`config.mk`:
```
export PLATFORM = ihp-sg13g2
export DESIGN_NAME = dualram_arbiter
export DESIGN_NICKNAME = d
export VERILOG_FILES = /design/src/rtl/dualram_arbiter.sv
export SDC_FILE = /design/constraint.sdc
export NUM_CORES = 1
export LEC_CHECK = 0
export BUFFER_PORTS_ARGS = -buffer_cell sg13g2_buf_2
export CORE_MARGIN = 20
export CORE_UTILIZATION = 30
export CTS_BUF_LIST = sg13g2_buf_4
export DETAILED_ROUTE_END_ITERATION = 10
export PLACE_DENSITY_LB_ADDON = 0.1
export SYNTH_ARGS = -nofsm -noshare
export SYNTH_HDL_FRONTEND = slang
export SYNTH_SLANG_ARGS = --single-unit
```
`constraint.sdc`:
```
create_clock -name clk -period 2.75 [get_ports clk]
set_input_delay 0.55 -clock clk [delete_from_list [all_inputs] [get_ports clk]]
set_output_delay 0.55 -clock clk [all_outputs]
set_load 0.02 [all_outputs]
```
`src/rtl/dualram_arbiter.sv`:
```
// dualram_arbiter
//   Round-robin arbiter and access sequencer placed in front of a 16x8
//   asynchronous dual-port RAM. Two clients (A, B) issue single read or
//   write transactions. Each transaction occupies the RAM for exactly one
//   ACCESS cycle, followed by a COMPLETE cycle that returns read data and
//   pulses the winner's ack. The RAM is cleared once after every reset.
//
// Ports
//   clk, rst                  clock, synchronous active-high reset
//   a_req/a_wr/a_addr/a_wdata client A request (level, sampled in IDLE)
//   b_req/b_wr/b_addr/b_wdata client B request
//   a_ack/a_rdata             client A completion pulse / read data
//   b_ack/b_rdata             client B completion pulse / read data
//   busy                      high whenever the FSM is not in IDLE
//   ram_*                     RAM control, address and data ports
module dualram_arbiter #(
   parameter int ADDR_WIDTH = 4,
   parameter int DATA_WIDTH = 8
) (
   input  logic                  clk,
   input  logic                  rst,
   input  logic                  a_req,
   input  logic                  a_wr,
   input  logic [ADDR_WIDTH-1:0] a_addr,
   input  logic [DATA_WIDTH-1:0] a_wdata,
   input  logic                  b_req,
   input  logic                  b_wr,
   input  logic [ADDR_WIDTH-1:0] b_addr,
   input  logic [DATA_WIDTH-1:0] b_wdata,
   output logic                  a_ack,
   output logic [DATA_WIDTH-1:0] a_rdata,
   output logic                  b_ack,
   output logic [DATA_WIDTH-1:0] b_rdata,
   output logic                  busy,
   output logic                  ram_cs,
   output logic                  ram_rst,
   output logic                  ram_wr_enb,
   output logic                  ram_rd_enb,
   output logic [ADDR_WIDTH-1:0] ram_wr_addr,
   output logic [ADDR_WIDTH-1:0] ram_rd_addr,
   output logic [DATA_WIDTH-1:0] ram_wr_data,
   input  logic [DATA_WIDTH-1:0] ram_rd_data
);

   localparam logic [1:0] CLEAR    = 2'd0;
   localparam logic [1:0] IDLE     = 2'd1;
   localparam logic [1:0] ACCESS   = 2'd2;
   localparam logic [1:0] COMPLETE = 2'd3;

   logic [1:0]            state_q, state_d;
   logic                  prio_q, prio_d;       // 0 = A wins a tie, 1 = B
   logic                  cmd_id_q, cmd_id_d;   // 0 = A, 1 = B
   logic                  cmd_wr_q, cmd_wr_d;
   logic [ADDR_WIDTH-1:0] cmd_addr_q, cmd_addr_d;
   logic [DATA_WIDTH-1:0] cmd_wdata_q, cmd_wdata_d;

   logic                  a_ack_q, a_ack_d, b_ack_q, b_ack_d;
   logic [DATA_WIDTH-1:0] a_rdata_q, a_rdata_d, b_rdata_q, b_rdata_d;
   logic                  busy_q, busy_d;
   logic                  cs_q, cs_d, rrst_q, rrst_d;
   logic                  wen_q, wen_d, ren_q, ren_d;
   logic [ADDR_WIDTH-1:0] waddr_q, waddr_d, raddr_q, raddr_d;
   logic [DATA_WIDTH-1:0] wdata_q, wdata_d;

   logic                  grant_b;
   logic                  sel_wr;
   logic [ADDR_WIDTH-1:0] sel_addr;
   logic [DATA_WIDTH-1:0] sel_wdata;

   // Winner selection: a lone requester wins, a tie goes to the pointer.
   always_comb begin
      grant_b   = b_req && (!a_req || prio_q);
      sel_wr    = grant_b ? b_wr    : a_wr;
      sel_addr  = grant_b ? b_addr  : a_addr;
      sel_wdata = grant_b ? b_wdata : a_wdata;
   end

   // Outputs are registered, so the values for a state are computed on the
   // transition into it (e.g. ram_cs is set on the IDLE->ACCESS edge).
   always_comb begin
      state_d     = state_q;
      prio_d      = prio_q;
      cmd_id_d    = cmd_id_q;
      cmd_wr_d    = cmd_wr_q;
      cmd_addr_d  = cmd_addr_q;
      cmd_wdata_d = cmd_wdata_q;
      a_ack_d     = 1'b0;
      b_ack_d     = 1'b0;
      a_rdata_d   = a_rdata_q;
      b_rdata_d   = b_rdata_q;
      busy_d      = 1'b1;
      cs_d        = 1'b0;
      rrst_d      = 1'b0;
      wen_d       = 1'b0;
      ren_d       = 1'b0;
      waddr_d     = waddr_q;
      raddr_d     = raddr_q;
      wdata_d     = wdata_q;
      case (state_q)
         CLEAR: begin
            state_d = IDLE;
            busy_d  = 1'b0;
         end
         IDLE: begin
            busy_d = 1'b0;
            if (a_req || b_req) begin
               cmd_id_d    = grant_b;
               cmd_wr_d    = sel_wr;
               cmd_addr_d  = sel_addr;
               cmd_wdata_d = sel_wdata;
               state_d     = ACCESS;
               busy_d      = 1'b1;
               cs_d        = 1'b1;
               if (sel_wr) begin
                  wen_d   = 1'b1;
                  waddr_d = sel_addr;
                  wdata_d = sel_wdata;
               end else begin
                  ren_d   = 1'b1;
                  raddr_d = sel_addr;
               end
            end
         end
         ACCESS: begin
            // RAM is asynchronous: read data is valid at the end of ACCESS.
            state_d = COMPLETE;
            prio_d  = ~cmd_id_q;
            if (cmd_id_q) begin
               b_ack_d = 1'b1;
               if (!cmd_wr_q) b_rdata_d = ram_rd_data;
            end else begin
               a_ack_d = 1'b1;
               if (!cmd_wr_q) a_rdata_d = ram_rd_data;
            end
         end
         default: begin // COMPLETE
            state_d = IDLE;
            busy_d  = 1'b0;
         end
      endcase
   end

   always_ff @(posedge clk) begin
      if (rst) begin
         state_q     <= CLEAR;
         prio_q      <= 1'b0;
         cmd_id_q    <= 1'b0;
         cmd_wr_q    <= 1'b0;
         cmd_addr_q  <= '0;
         cmd_wdata_q <= '0;
         a_ack_q     <= 1'b0;
         b_ack_q     <= 1'b0;
         a_rdata_q   <= '0;
         b_rdata_q   <= '0;
         busy_q      <= 1'b1;
         cs_q        <= 1'b0;
         rrst_q      <= 1'b1;
         wen_q       <= 1'b0;
         ren_q       <= 1'b0;
         waddr_q     <= '0;
         raddr_q     <= '0;
         wdata_q     <= '0;
      end else begin
         state_q     <= state_d;
         prio_q      <= prio_d;
         cmd_id_q    <= cmd_id_d;
         cmd_wr_q    <= cmd_wr_d;
         cmd_addr_q  <= cmd_addr_d;
         cmd_wdata_q <= cmd_wdata_d;
         a_ack_q     <= a_ack_d;
         b_ack_q     <= b_ack_d;
         a_rdata_q   <= a_rdata_d;
         b_rdata_q   <= b_rdata_d;
         busy_q      <= busy_d;
         cs_q        <= cs_d;
         rrst_q      <= rrst_d;
         wen_q       <= wen_d;
         ren_q       <= ren_d;
         waddr_q     <= waddr_d;
         raddr_q     <= raddr_d;
         wdata_q     <= wdata_d;
      end
   end

   assign a_ack       = a_ack_q;
   assign b_ack       = b_ack_q;
   assign a_rdata     = a_rdata_q;
   assign b_rdata     = b_rdata_q;
   assign busy        = busy_q;
   assign ram_cs      = cs_q;
   assign ram_rst     = rrst_q;
   assign ram_wr_enb  = wen_q;
   assign ram_rd_enb  = ren_q;
   assign ram_wr_addr = waddr_q;
   assign ram_rd_addr = raddr_q;
   assign ram_wr_data = wdata_q;

endmodule

```
== After elaboration in Yosys (flattened, before gate mapping) ==
Cells that the tools add are included.

* Output and inout bits: 39
* Input bits: 38
* Logic and storage cells: 49
* Flip-flop bits (word level): 44

* Multiplexer cells: 12
* Reduce and logical (&&, ||, !) cells: 12
* Bitwise operators: 6
* Equality and inequality tests: 3

{| class="wikitable"
|+ Operator list
! operator !! count
|-
| 3-bit AND reduction || 4
|-
| 8-bit two-way mux || 1
|-
| 1-bit two-way mux || 7
|-
| 1-bit NOT || 6
|-
| 4-bit two-way mux || 1
|-
| 2-bit case mux with 2 select lines || 1
|-
| 2-bit OR reduction || 2
|-
| 3-bit OR reduction || 1
|-
| 2-bit by 1-bit == test with 1-bit output, second input constant || 1
|-
| 2-bit == test, second input constant || 1
|-
| 1-bit logical OR || 2
|-
| 2-bit two-way mux || 1
|-
| 2-bit inequality test, second input constant || 1
|-
| 1-bit case mux with 2 select lines || 1
|-
| 2-bit AND reduction || 1
|-
| 1-bit logical AND || 1
|-
| 1-bit zero test || 1
|}

== Logic depth before layout (Yosys ltp) ==
Gate-level depths: netlist of the first run.

* Word-level depth: 6
* Gate-level depth with buffers: 6
* Gate-level depth less buffers: 4

== Least setup slack after synthesis of the first run ==
No wires, ideal clock.

* Path kind: input port to flip-flop
* Start: in b_req
* End: reg waddr_q[0], in the netlist ram_wr_addr[0]
* Stages: 6
* Path buffers: 2
* Slack: 1.486 ns
* Data arrival time: 1.125 ns
* Setup time: 0.139 ns
* Data required time: 2.611 ns
* Cells stage by stage: buf_8 and2_1 and2_1 o21ai_1 buf_4 a221oi_1

* Cells in the longest elaborated chain, start to end: 3
* Elaborated cells between the ends (all ways): 5
* Those cells by class: 2 x mux; 3 x reduce/logical

{| class="wikitable"
|+ RTL lines
! element !! RTL line !! RTL
|-
| start, declared || 26 || <nowiki>input logic b_req,</nowiki>
|-
| 1-bit logical AND || 72 || <nowiki>grant_b = b_req && (!a_req || prio_q);</nowiki>
|-
| 1-bit two-way mux || 73 || <nowiki>sel_wr = grant_b ? b_wr : a_wr;</nowiki>
|-
| 3-bit AND reduction (no line) || -- ||
|-
| end signal, assigned || 179 || <nowiki>waddr_q <= waddr_d;</nowiki>
|-
| end, declared || 62 || <nowiki>logic [ADDR_WIDTH-1:0] waddr_q, waddr_d, raddr_q, raddr_d;</nowiki>
|}

Parallel ways exist; a longest one is shown, timed or not.
A chain may end at the register's enable or synchronous reset.

== Final worst setup path of the first run ==
* Start: in b_req
* End: reg wdata_q[5], in the netlist ram_wr_data[5]

* Cells in the longest elaborated chain, start to end: 3
* Elaborated cells between the ends (all ways): 5
* Those cells by class: 2 x mux; 3 x reduce/logical

{| class="wikitable"
|+ RTL lines
! element !! RTL line !! RTL
|-
| 1-bit logical AND || 72 ||
|-
| 1-bit two-way mux || 73 ||
|-
| 3-bit AND reduction (no line) || -- ||
|-
| end signal, assigned || 181 || <nowiki>wdata_q <= wdata_d;</nowiki>
|-
| end, declared || 63 || <nowiki>logic [DATA_WIDTH-1:0] wdata_q, wdata_d;</nowiki>
|}

Parallel ways exist; a longest one is shown, timed or not.

==> results of run 1 <==
[layout make-up]
class	count	area, µm²
multi-input combinational	147	1490
inverter	18	103
fill	841	7450
timing repair buffer	91	798
clock inverter	4	21.8
clock buffer	9	131
tie	44	319
sequential	44	2160
[metrics by stage]
stage	instances	power [W]	utilization, %	area (µm²)
2_1_floorplan	268	0.00102	-	4220
3_3_place_gp	344	0.00107	39.0	4870
3_5_place_dp	344	0.00107	39.0	4870
4_1_cts	357	0.00135	40.2	5020
5_1_grt	357	0.00139	40.2	5020
6_report	357	0.00133	40.2	5020
[cells in the mapped netlist]
cell,count
nor2b_1,2
tiehi,1
nand3_1,4
o21ai_1,6
a21o_1,1
inv_1,17
nand2b_1,10
nor2_1,30
nand3b_1,1
nand2_2,1
nor3_1,6
buf_1,9
buf_8,1
nand2_1,25
nand2b_2,1
a221oi_1,14
a21oi_2,2
inv_4,1
nor3_2,2
and2_1,3
and4_1,4
a21oi_1,22
dfrbpq_1,44
buf_4,3
buf_2,2
mux2_1,13
[per-layer routing]
layer | GRT usage (%) | vias to the layer above | part of all wire [%]
Metal1 | - | 1015 | -
Metal2 | 13.1 | 750 | 56
Metal3 | 8.29 | 9 | 43
Metal4 | 0 | 0 | 0.53
Metal5 | 0 | - | 0
[state kept, by name, indices dropped and copies added, names as in the netlist, 2 cells and up]
register	count
b_rdata	8
ram_wr_data	8
state_q	2
ram_wr_addr	4
a_rdata	8
ram_rd_addr	4
[cells by family after synthesis]
kind of cell           Yosys count
and+or+nand+nor                 89
buffers and inverters           33
muxes                           13
other                            1
AOI/OAI and AO/OA               45
DFF                             44
[worst max-delay path, cell delays in order]
cell      delay, ps
buf_2           110
inv_4            60
a21oi_2         170
o21ai_1         170
buf_1           190
a221oi_1        170
[report_power, final]
part	internal (W)	total (W)	switching (W)
sequential	0.000902	0.000912	0.00000957
clock	0.000125	0.000273	0.000148
combinational	0.0000635	0.000148	0.0000849
total	0.00109	0.00133	0.000243
[worst paths after layout]
| check | startpoint | endpoint | cells past startpoint |
|---|---|---|---|
| worst max-delay path | b_req | ram_wr_data[5] | 6 |
| worst min-delay path | ram_rd_addr[1] | ram_rd_addr[1] | 2 |
| worst max register to register | prio_q | ram_wr_addr[1] | 5 |
| worst min register to register | ram_rd_addr[1] | ram_rd_addr[1] | 2 |
==> results.md, run 1 <==
- Status: finished, final reports clean
- Initial antenna violation count: 0
- Register area share after synthesis: 55.2%
- IO buf count: 76
- YS warnings: 1
- Commonest cells after routing, fill and taps aside: 76 x buf_2, 44 x dfrbpq_1, 44 x tiehi
- GRT Total Usage: 5.21%
- CTS H-Tree Depth: 3
- Pleak: 476 nW
- Via count: 1774
- Area Overhead vs Synth: 28.5%
- Worst hold slack: 294 ps
- CTS tree: done
- Largest net degree at the start of global routing: 9
- ANT cells: 0
- Hold crit path type: reg2reg
- Leading post-synthesis cells by cell area: dfrbpq_1 55%, mux2_1 6.0%, nor2_1 5.6%
- Post-CTS sizing: 0
- FMAX: 743 MHz
- Vias in the first global route: 1985
- Avg WL per Cell: 24.4 µm
- Clock Skew: 8.17 ps
- DRT Pass-1 Iters: 4
- Initial Util: 31.3%
- CTS Buf Count: 9
- Root Buffer: buf_4
- Simple-gate portion of the synthesized area: 19.3%
- Final Net Count: 393
- GRT Residual Overflow: 0
- CP endpoint kind: register
- Compound-Gate Fraction of Synth Area: 12.8%
- Hold_buf cts: 0
- WL final: 8700 µm
- Seq cells post-synth: 44
- Clock Latency Late Sink: 230 ps
- Clock tree buffer depth: 2
- DRT iter0 DRCs: 66
- Share of post-route cells with drive strength above 1: 25.8%
- Largest family of logic cells by synthesized area: simple AND/OR/NAND/NOR gates
- Unrepaired setup endpoints after global routing: false
- Fin Setup TNS: 0 ps
- Setup Crit Path Kind: in2reg
- Final Hold Vio Count: 0
- Core Area: 12500 µm²
- Die area: 23700 µm²
- Synth Cell Area: 3910 µm²
- Max-fanout violation count: 0
- Wire length on Metal4: 46 µm
- CP Launch Type: input port
- Post-CTS setup buffer count: 0
- Final period utilization: 48.9%
- Worst vdd ir: 2.56 mV
- Placer Congestion: 0.500
- # rows: 29
- Crit-path max FO: 8
- Netlist cell types: 26
- Yosys top cell by area: dfrbpq_1
- Tapcells: 0
- Post-synthesis mux area share: 6.04%
- Worst slew margin: 84.6%
- Sinks on Clock Net: 44
- Worst-path clk slew: 50 ps
- First-pass GRT wire length: 13500 µm
- Vias per std cell: 4.97
- Pwr dens: 266 nW/µm²
- Xor-xnor portion of the synthesized cell area: 0%
- Detailed Place HPWL: 7100 µm
- Synth top area share: 55.2%
- DRT Metal2 WL: 4880 µm
- Die H: 154 µm
- Critical path required time: 2840 ps
- MaxCap Viol Count: 0
- Metal3 wire len: 3770 µm
- R2R Setup Slk: 1550 ps
- Setup WS pre-CTS: 1180 ps
- Final WS setup: 1400 ps
- Antenna viol nets, final: 0
- Endpoints failing setup: 0
- Post-Syn Area per Cell: 17.4 µm²
- IO Pins: 77
- Max-slew violation count: 0
- CP arrival: 1430 ps
- Chip width: 154 µm
- Worst slew pin tran: 387 ps
- Most common cell after layout, fill and taps aside: buf_2
- Mapped Cells: 225
- Minimum clock period: 1350 ps
- DRC: 0
No activity file was read; power rests on OpenSTA's default activity.
==> run 2, diff against run 1 <==
--- a/config.mk
+++ b/config.mk
@@ -5,6 +5,7 @@
 export SDC_FILE = /design/constraint.sdc
 export NUM_CORES = 1
 export LEC_CHECK = 0
+export ABC_AREA = 1
 export BUFFER_PORTS_ARGS = -buffer_cell sg13g2_buf_2
 export CORE_MARGIN = 20
 export CORE_UTILIZATION = 30
==> constraint.sdc (replaced) <==
create_clock -name clk -period 1.2 [get_ports clk]
set_input_delay 0.24 -clock clk [delete_from_list [all_inputs] [get_ports clk]]
set_output_delay 0.24 -clock clk [all_outputs]
set_load 0.02 [all_outputs]
==> run 2 against run 1 <==
  * Via count decreased by 2.8%
  * First-iteration DRC count decreased by 1.5%
  * Area after synthesis decreased by 3.5%
  * Clock power increased by 130%
  * Core utilization increased by 2.0 points
  * Final area decreased by 0.33%
  * Worst setup slack got worse by 1300 ps
  * Critical path type is now reg2reg
  * Largest cell class unchanged
  * Highest routed layer unchanged
==> results.md, run 2 <==
- Status: finished, final reports clean
- Most common cell after layout, fill and taps aside: buf_2
- Clock tree buffer depth: 2 (unchanged)
- Placed insts: 375 (+9.0%)
- Hold_buf cts: 0 (unchanged)
- R2R cell count: 9 (+4)
- Placer Congestion: 0.577 (+15%)
- Avg WL per Cell: 19.6 µm (-19%)
- Most common cell type on the critical path: nand2_1
- R2R Setup Slk: 150 ps (-1400 ps)
- Sinks on Clock Net: 44 (unchanged)
- GRT Residual Overflow: 0 (unchanged)
- Max-slew violation count: 0 (unchanged)
- Worst-path clk slew: 40 ps (about the same)
- IO Pins: 77 (unchanged)
- CTS H-Tree Depth: 3 (unchanged)
- Top Usage Layer GRT: Metal2
- ANT cells: 0 (unchanged)
- Initial antenna violation count: 0 (unchanged)
- GRT Total Usage: 4.65% (-0.56 points)
- Minimum clock period: 1050 ps
- Vias per std cell: 4.44 (-11%)
- WL final: 7620 µm (-12%)
- YS warnings: 1 (unchanged)
- Filler Cells Inserted: 792 (-5.8%)
- Crit path launch: prio_q
- Pwr dens: 616 nW/µm² (+130%)
- Commonest cells after routing, fill and taps aside: 77 x buf_2, 52 x nand2_1, 45 x inv_1
- Yosys top cell by area: dfrbpq_1
- Chip width: 152 µm (-1.3%)
- Detailed Place HPWL: 6250 µm (-12%)
- Endpoints failing setup: 0 (unchanged)
- Clock Latency Late Sink: 230 ps (about the same)
- CP arrival: 1160 ps (-270 ps)
- Area Overhead vs Synth: 32.7%
- Synth top area share: 57.2% (+2.0 points)
- Final Hold Vio Count: 0 (unchanged)
- MaxCap Viol Count: 0 (unchanged)
- Antenna viol nets, final: 0 (unchanged)
- Leading post-synthesis cells by cell area: dfrbpq_1 57%, nand2_1 10%, a21oi_1 6.0%
- Fin Setup TNS: 0 ps (unchanged)
- # rows: 28 (-3.4%)
- CP endpoint kind: register
- Share of post-route cells with drive strength above 1: 25.0% (-0.77 points)
- Post-CTS sizing: 0 (unchanged)
- Netlist cell types: 16 (-38%)
- Tapcells: 0 (unchanged)
- Most common flop cell mapped by yosys: dfrbpq_1
- Worst slew pin tran: 246 ps (-141 ps)
- First-pass GRT wire length: 11800 µm (-13%)
- Mapped Cells: 247 (+9.8%)
- Area of the multi-input gates: 1290 µm² (-13%)
- Crit-path cells: inv_1 > nand2_2 > nand2_2 > nand2_1 > nand3_1 > buf_8 > nand2_1 > nand2_1 > nor2b_1
- Finished Layout Cells: 388 (+8.7%)
- CTS tree: done
- DRC: 0 (unchanged)
- CP Launch Type: register
- Synth Cell Area: 3770 µm² (-3.5%)
- Top-count cell post-synth: nand2_1
- Worst r2r dst: ram_wr_data[1]
- Root Buffer: buf_4
- Max-fanout violation count: 0 (unchanged)
- Post-Syn Area per Cell: 15.3 µm² (-12%)
- Hold crit path type: in2reg
- Clock Skew: 5.19 ps (-2.97 ps)
- Seq cells post-synth: 44 (unchanged)
- CTS Buf Count: 9 (unchanged)
- Pleak: 440 nW (-7.5%)
- Slowest stage cell, crit path: nand3_1
- FF+latch area: 2160 µm² (unchanged)
- Wire length on Metal4: 52 µm (+13%)
- Worst vdd ir: 6.25 mV (+140%)
- Metal4 Track Usage GR: 0% (unchanged)
- Initial Util: 31.8% (+0.51 points)
- FMAX: 953 MHz
- Post-CTS setup buffer count: 0 (unchanged)
- Hold depth: 1 (-1)
- GR Util Metal3: 8.20% (-0.095 points)
- DRT Pass-1 Iters: 4 (unchanged)
- Worst slew margin: 90.2% (+5.6 points)
- DRT iter0 DRCs: 65 (-1.5%)
- Worst path max stage delay: 220 ps (+30 ps)
- Die H: 152 µm (-1.3%)
- DRT Metal2 WL: 3860 µm (-21%)
- Core Area: 11800 µm² (-5.1%)
- Metal2 GRT Util: 10.7% (-2.5 points)
- Vias in the first global route: 1882 (-5.2%)
- Critical path required time: 1310 ps (-1530 ps)
- Final Net Count: 424 (+7.9%)
- Worst flop-to-flop path startpoint: prio_q
- Setup Crit Path Kind: reg2reg
- Final period utilization: 87.4%
- Largest net degree at the start of global routing: 9 (unchanged)
- Metal3 wire len: 3710 µm (-1.8%)
- Register area share after synthesis: 57.2% (+2.0 points)
- Commonest cells post-synth: 52 x nand2_1, 44 x dfrbpq_1, 41 x inv_1, 25 x a21oi_1, 24 x nor2b_1
- IO buf count: 76 (unchanged)
- Unrepaired setup endpoints after global routing: false
- End of the critical path: ram_wr_data[1]
- Die area: 23100 µm² (-2.6%)
- Via count: 1724 (-2.8%)
- Crit-path max FO: 8 (unchanged)
-- run 2: cell count changes after synthesis, moves of 6 or more --
cell / previous run / this run
nand2_1: 25 / 52
inv_1: 17 / 41
nor2_1: 30 / 7
nor2b_1: 2 / 24
o21ai_1: 6 / 23
a221oi_1: 14 / 0
mux2_1: 13 / 0
buf_1: 9 / 3
nor3_1: 6 / 0
-- run 2: critical path: cells and delay by family (launching register included) --
kind | cells | cell delay, ps
DFF | 1 | 190
buffers and inverters | 2 | 200
and+or+nand+nor | 7 | 550
-- run 2: worst min path at each step --
| stage | end | slack, ps | start |
|---|---|---|---|
| floorplan | a_ack | 270 | cmd_id_q |
| global placement | a_rdata[1] | 280 | a_rdata[1] |
| detailed placement | b_rdata[2] | 280 | b_rdata[2] |
| CTS | ram_rst | 130 | rst |
| global route | ram_rst | 120 | rst |
| finish | ram_rst | 140 | rst |
-- run 2: kinds of logic after synthesis --
| logic type | synth area share (%) |
|---|---|
| DFF | 57.2 |
| and+or+nand+nor | 22.3 |
| other | 0.193 |
| AOI/OAI and AO/OA | 11.9 |
| buffers and inverters | 8.38 |
-- run 2: final cells by class --
cell class | instances | area share [%]
clock buffer | 9 | 2.61
clock inverter | 4 | 0.435
inverter | 41 | 4.46
multi-input combinational | 152 | 25.8
sequential | 44 | 43.1
tie | 44 | 6.38
timing repair buffer | 94 | 17.2
-- run 2: stage by stage --
step           hold slack (ps)  power, W  worst slack, ps  utilization (%)  instance area, µm²
2_1_floorplan              272   0.00234              320                -                4080
3_3_place_gp               276   0.00250             75.5             41.0                4850
3_5_place_dp               278   0.00250             45.4             41.0                4850
4_1_cts                    127   0.00313              103             42.3                5000
5_1_grt                    120   0.00323             10.7             42.3                5000
6_report                   137   0.00308              151             42.3                5000
-- run 2: power breakdown --
group | switching (W) | internal, W
Combinational | 0.000204 | 0.000154
Clock | 0.000330 | 0.000286
Sequential | 0.0000231 | 0.00208
Total | 0.000557 | 0.00252
-- run 2: metal layers --
layer | share of wire [%] | up-vias
Metal5 | 0 | -
Metal4 | 0.68 | 0
Metal3 | 49 | 9
Metal2 | 51 | 690
Metal1 | - | 1025
==> run 3, diff against run 2 <==
--- a/config.mk
+++ b/config.mk
@@ -8,7 +8,7 @@
 export ABC_AREA = 1
 export BUFFER_PORTS_ARGS = -buffer_cell sg13g2_buf_2
 export CORE_MARGIN = 20
-export CORE_UTILIZATION = 30
+export CORE_UTILIZATION = 47
 export CTS_BUF_LIST = sg13g2_buf_4
 export DETAILED_ROUTE_END_ITERATION = 10
 export PLACE_DENSITY_LB_ADDON = 0.1
==> run 3 against run 2 <==
  * Non-clock buffer count increased by 3
  * Global-route usage increased by 1.5 points
  * Sequential power about the same
  * Register-to-register slack improved by 30 ps
  * Critical path depth decreased by 1
  * Wire length decreased by 5.3%
  * Largest power group unchanged
  * Die area decreased by 27%
  * Worst setup slack improved by 16 ps
==> results.md, run 3 (synthesized netlist as in run 2, its figures left out) <==
- Crit-path cells: buf_2 > inv_1 > buf_8 > buf_8 > buf_1 > buf_1 > o21ai_1 > a21oi_1
- Antenna viol nets, final: 0 (unchanged)
- First-pass GRT wire length: 11200 µm (-5.1%)
- Commonest cells after routing, fill and taps aside: 77 x buf_2, 52 x nand2_1, 45 x inv_1
- DRT iter0 DRCs: 49 (-25%)
- Setup Crit Path Kind: in2reg
- ANT cells: 0 (unchanged)
- Sinks on Clock Net: 44 (unchanged)
- Minimum clock period: 1030 ps (-16.4 ps)
- Chip width: 130 µm (-15%)
- Die area: 16800 µm² (-27%)
- Final Hold Vio Count: 0 (unchanged)
- Slowest stage cell, crit path: buf_1
- Via count: 1750 (+1.5%)
- Tapcells: 0 (unchanged)
- Unrepaired setup endpoints after global routing: false
- Endpoints failing setup: 0 (unchanged)
- Placer Congestion: 0.542 (-6.2%)
- CTS Buf Count: 9 (unchanged)
- Avg WL per Cell: 18.5 µm (-6.0%)
- CTS H-Tree Depth: 3 (unchanged)
- Max-slew violation count: 0 (unchanged)
- IO buf count: 76 (unchanged)
- WL final: 7210 µm (-5.3%)
- Most common cell after layout, fill and taps aside: buf_2
- Area Overhead vs Synth: 34.6%
- Worst-path clk slew: 40 ps (about the same)
- Design area: 5070 µm² (+1.4%)
- Post-CTS setup buffer count: 0 (unchanged)
- DRT Metal2 WL: 3880 µm (+0.44%)
- Detailed Place HPWL: 6000 µm (-4.0%)
- Top delay family on crit path: buffers and inverters
- Clock Skew: 2.93 ps (-2.26 ps)
- Share of post-route cells with drive strength above 1: 25.6% (+0.58 points)
- Worst path max stage delay: 190 ps (-30 ps)
- Setup WS pre-CTS: -64.1 ps (-110 ps)
- GRT Total Usage: 6.17% (+1.5 points)
- Core Area: 7420 µm² (-37%)
- Clock Latency Late Sink: 220 ps (about the same)
- Placed Area: 4920 µm² (+1.5%)
- CP endpoint kind: register
- Critical path required time: 1300 ps (about the same)
- Status: finished, final reports clean
- Pwr dens: 607 nW/µm² (-1.4%)
- Power Total: 0.00308 W (about the same)
- CTS tree: done
- CP arrival: 1130 ps (-30 ps)
- Worst vdd ir: 4.13 mV (-34%)
- CP Launch Type: input port
- Initial Util: 50.8% (+19 points)
- Hold crit path type: in2reg
- GRT Residual Overflow: 0 (unchanged)
- # rows: 22 (-21%)
- IO Pins: 77 (unchanged)
- Wire length on Metal4: 29 µm (-44%)
- Post-CTS sizing: 0 (unchanged)
- Largest net degree at the start of global routing: 9 (unchanged)
- Vias per std cell: 4.48 (+0.73%)
- Root Buffer: buf_4
- Worst slew margin: 92.4% (+2.2 points)
- Final period utilization: 86.0% (-1.4 points)
- Utilization after layout: 68.3% (+26 points)
- Crit-path max FO: 8 (unchanged)
- Clock tree buffer depth: 2 (unchanged)
- DRT Pass-1 Iters: 4 (unchanged)
- Initial antenna violation count: 0 (unchanged)
- Hold_buf cts: 0 (unchanged)
- Metal3 wire len: 3310 µm (-11%)
- Pleak: 173 nW (-61%)
- MaxCap Viol Count: 0 (unchanged)
- Worst slew pin tran: 191 ps (-54.5 ps)
- Vias in the first global route: 1863 (-1.0%)
- Die H: 130 µm (-15%)
- FMAX: 969 MHz (+1.6%)
- Final Net Count: 427 (+0.71%)
- DRC: 0 (unchanged)
- CP Buf/Inv Count: 6 (+4)
- Final WS setup: 168 ps (+16.4 ps)
- Max-fanout violation count: 0 (unchanged)
==> run 3: changes by cell type in the layout (fill, tap and decap cells not counted) <==
cell	delta
buf_8	+3
==> run 3: metal layers <==
layer / vias up / part of all wire [%] / GRT usage, %
Metal1: 1038 / - / -
Metal2: 702 / 54 / 15.0
Metal3: 10 / 46 / 10.3
Metal4: 0 / 0.40 / 0
Metal5: - / 0 / 0
==> run 3: final cells by class <==
class | instances | area [µm²]
fill | 392 | 2350
clock buffer | 9 | 131
inverter | 41 | 223
tie | 44 | 319
multi-input combinational | 152 | 1290
clock inverter | 4 | 21.8
sequential | 44 | 2160
timing repair buffer | 97 | 933
==> run 3: worst reg2reg max path: stages (launching register included) <==
cell and delay (ps):
dfrbpq_1 180, nand2b_1 100, nor2_2 100, inv_1 100, a21oi_2 130, buf_2 160, nand2_1 70, nor2b_1 70
==> run 3: stage by stage <==
| stage | std cells | hold WS [ps] | setup TNS, ps |
|---|---|---|---|
| after floorplan | 290 | 272 | 0 |
| after global placement | 376 | 273 | 0 |
| after detailed placement | 378 | 277 | -269 |
| after CTS | 391 | 128 | 0 |
| after global routing | 391 | 113 | 0 |
| final | 391 | 137 | 0 |
==> run 3: where the power goes <==
| part | switching (W) | internal, W |
|---|---|---|
| clock network | 0.000319 | 0.000286 |
| registers | 0.0000237 | 0.00208 |
| logic | 0.000208 | 0.000161 |
==> run 3: final timing paths <==
check        cells past startpoint  slack [ps]       start             end
max                              8         170         rst      b_rdata[2]
min                              1         140         rst         ram_rst
max reg2reg                      7         180  state_q[1]  ram_wr_data[2]
min reg2reg                      2         290  b_rdata[3]      b_rdata[3]
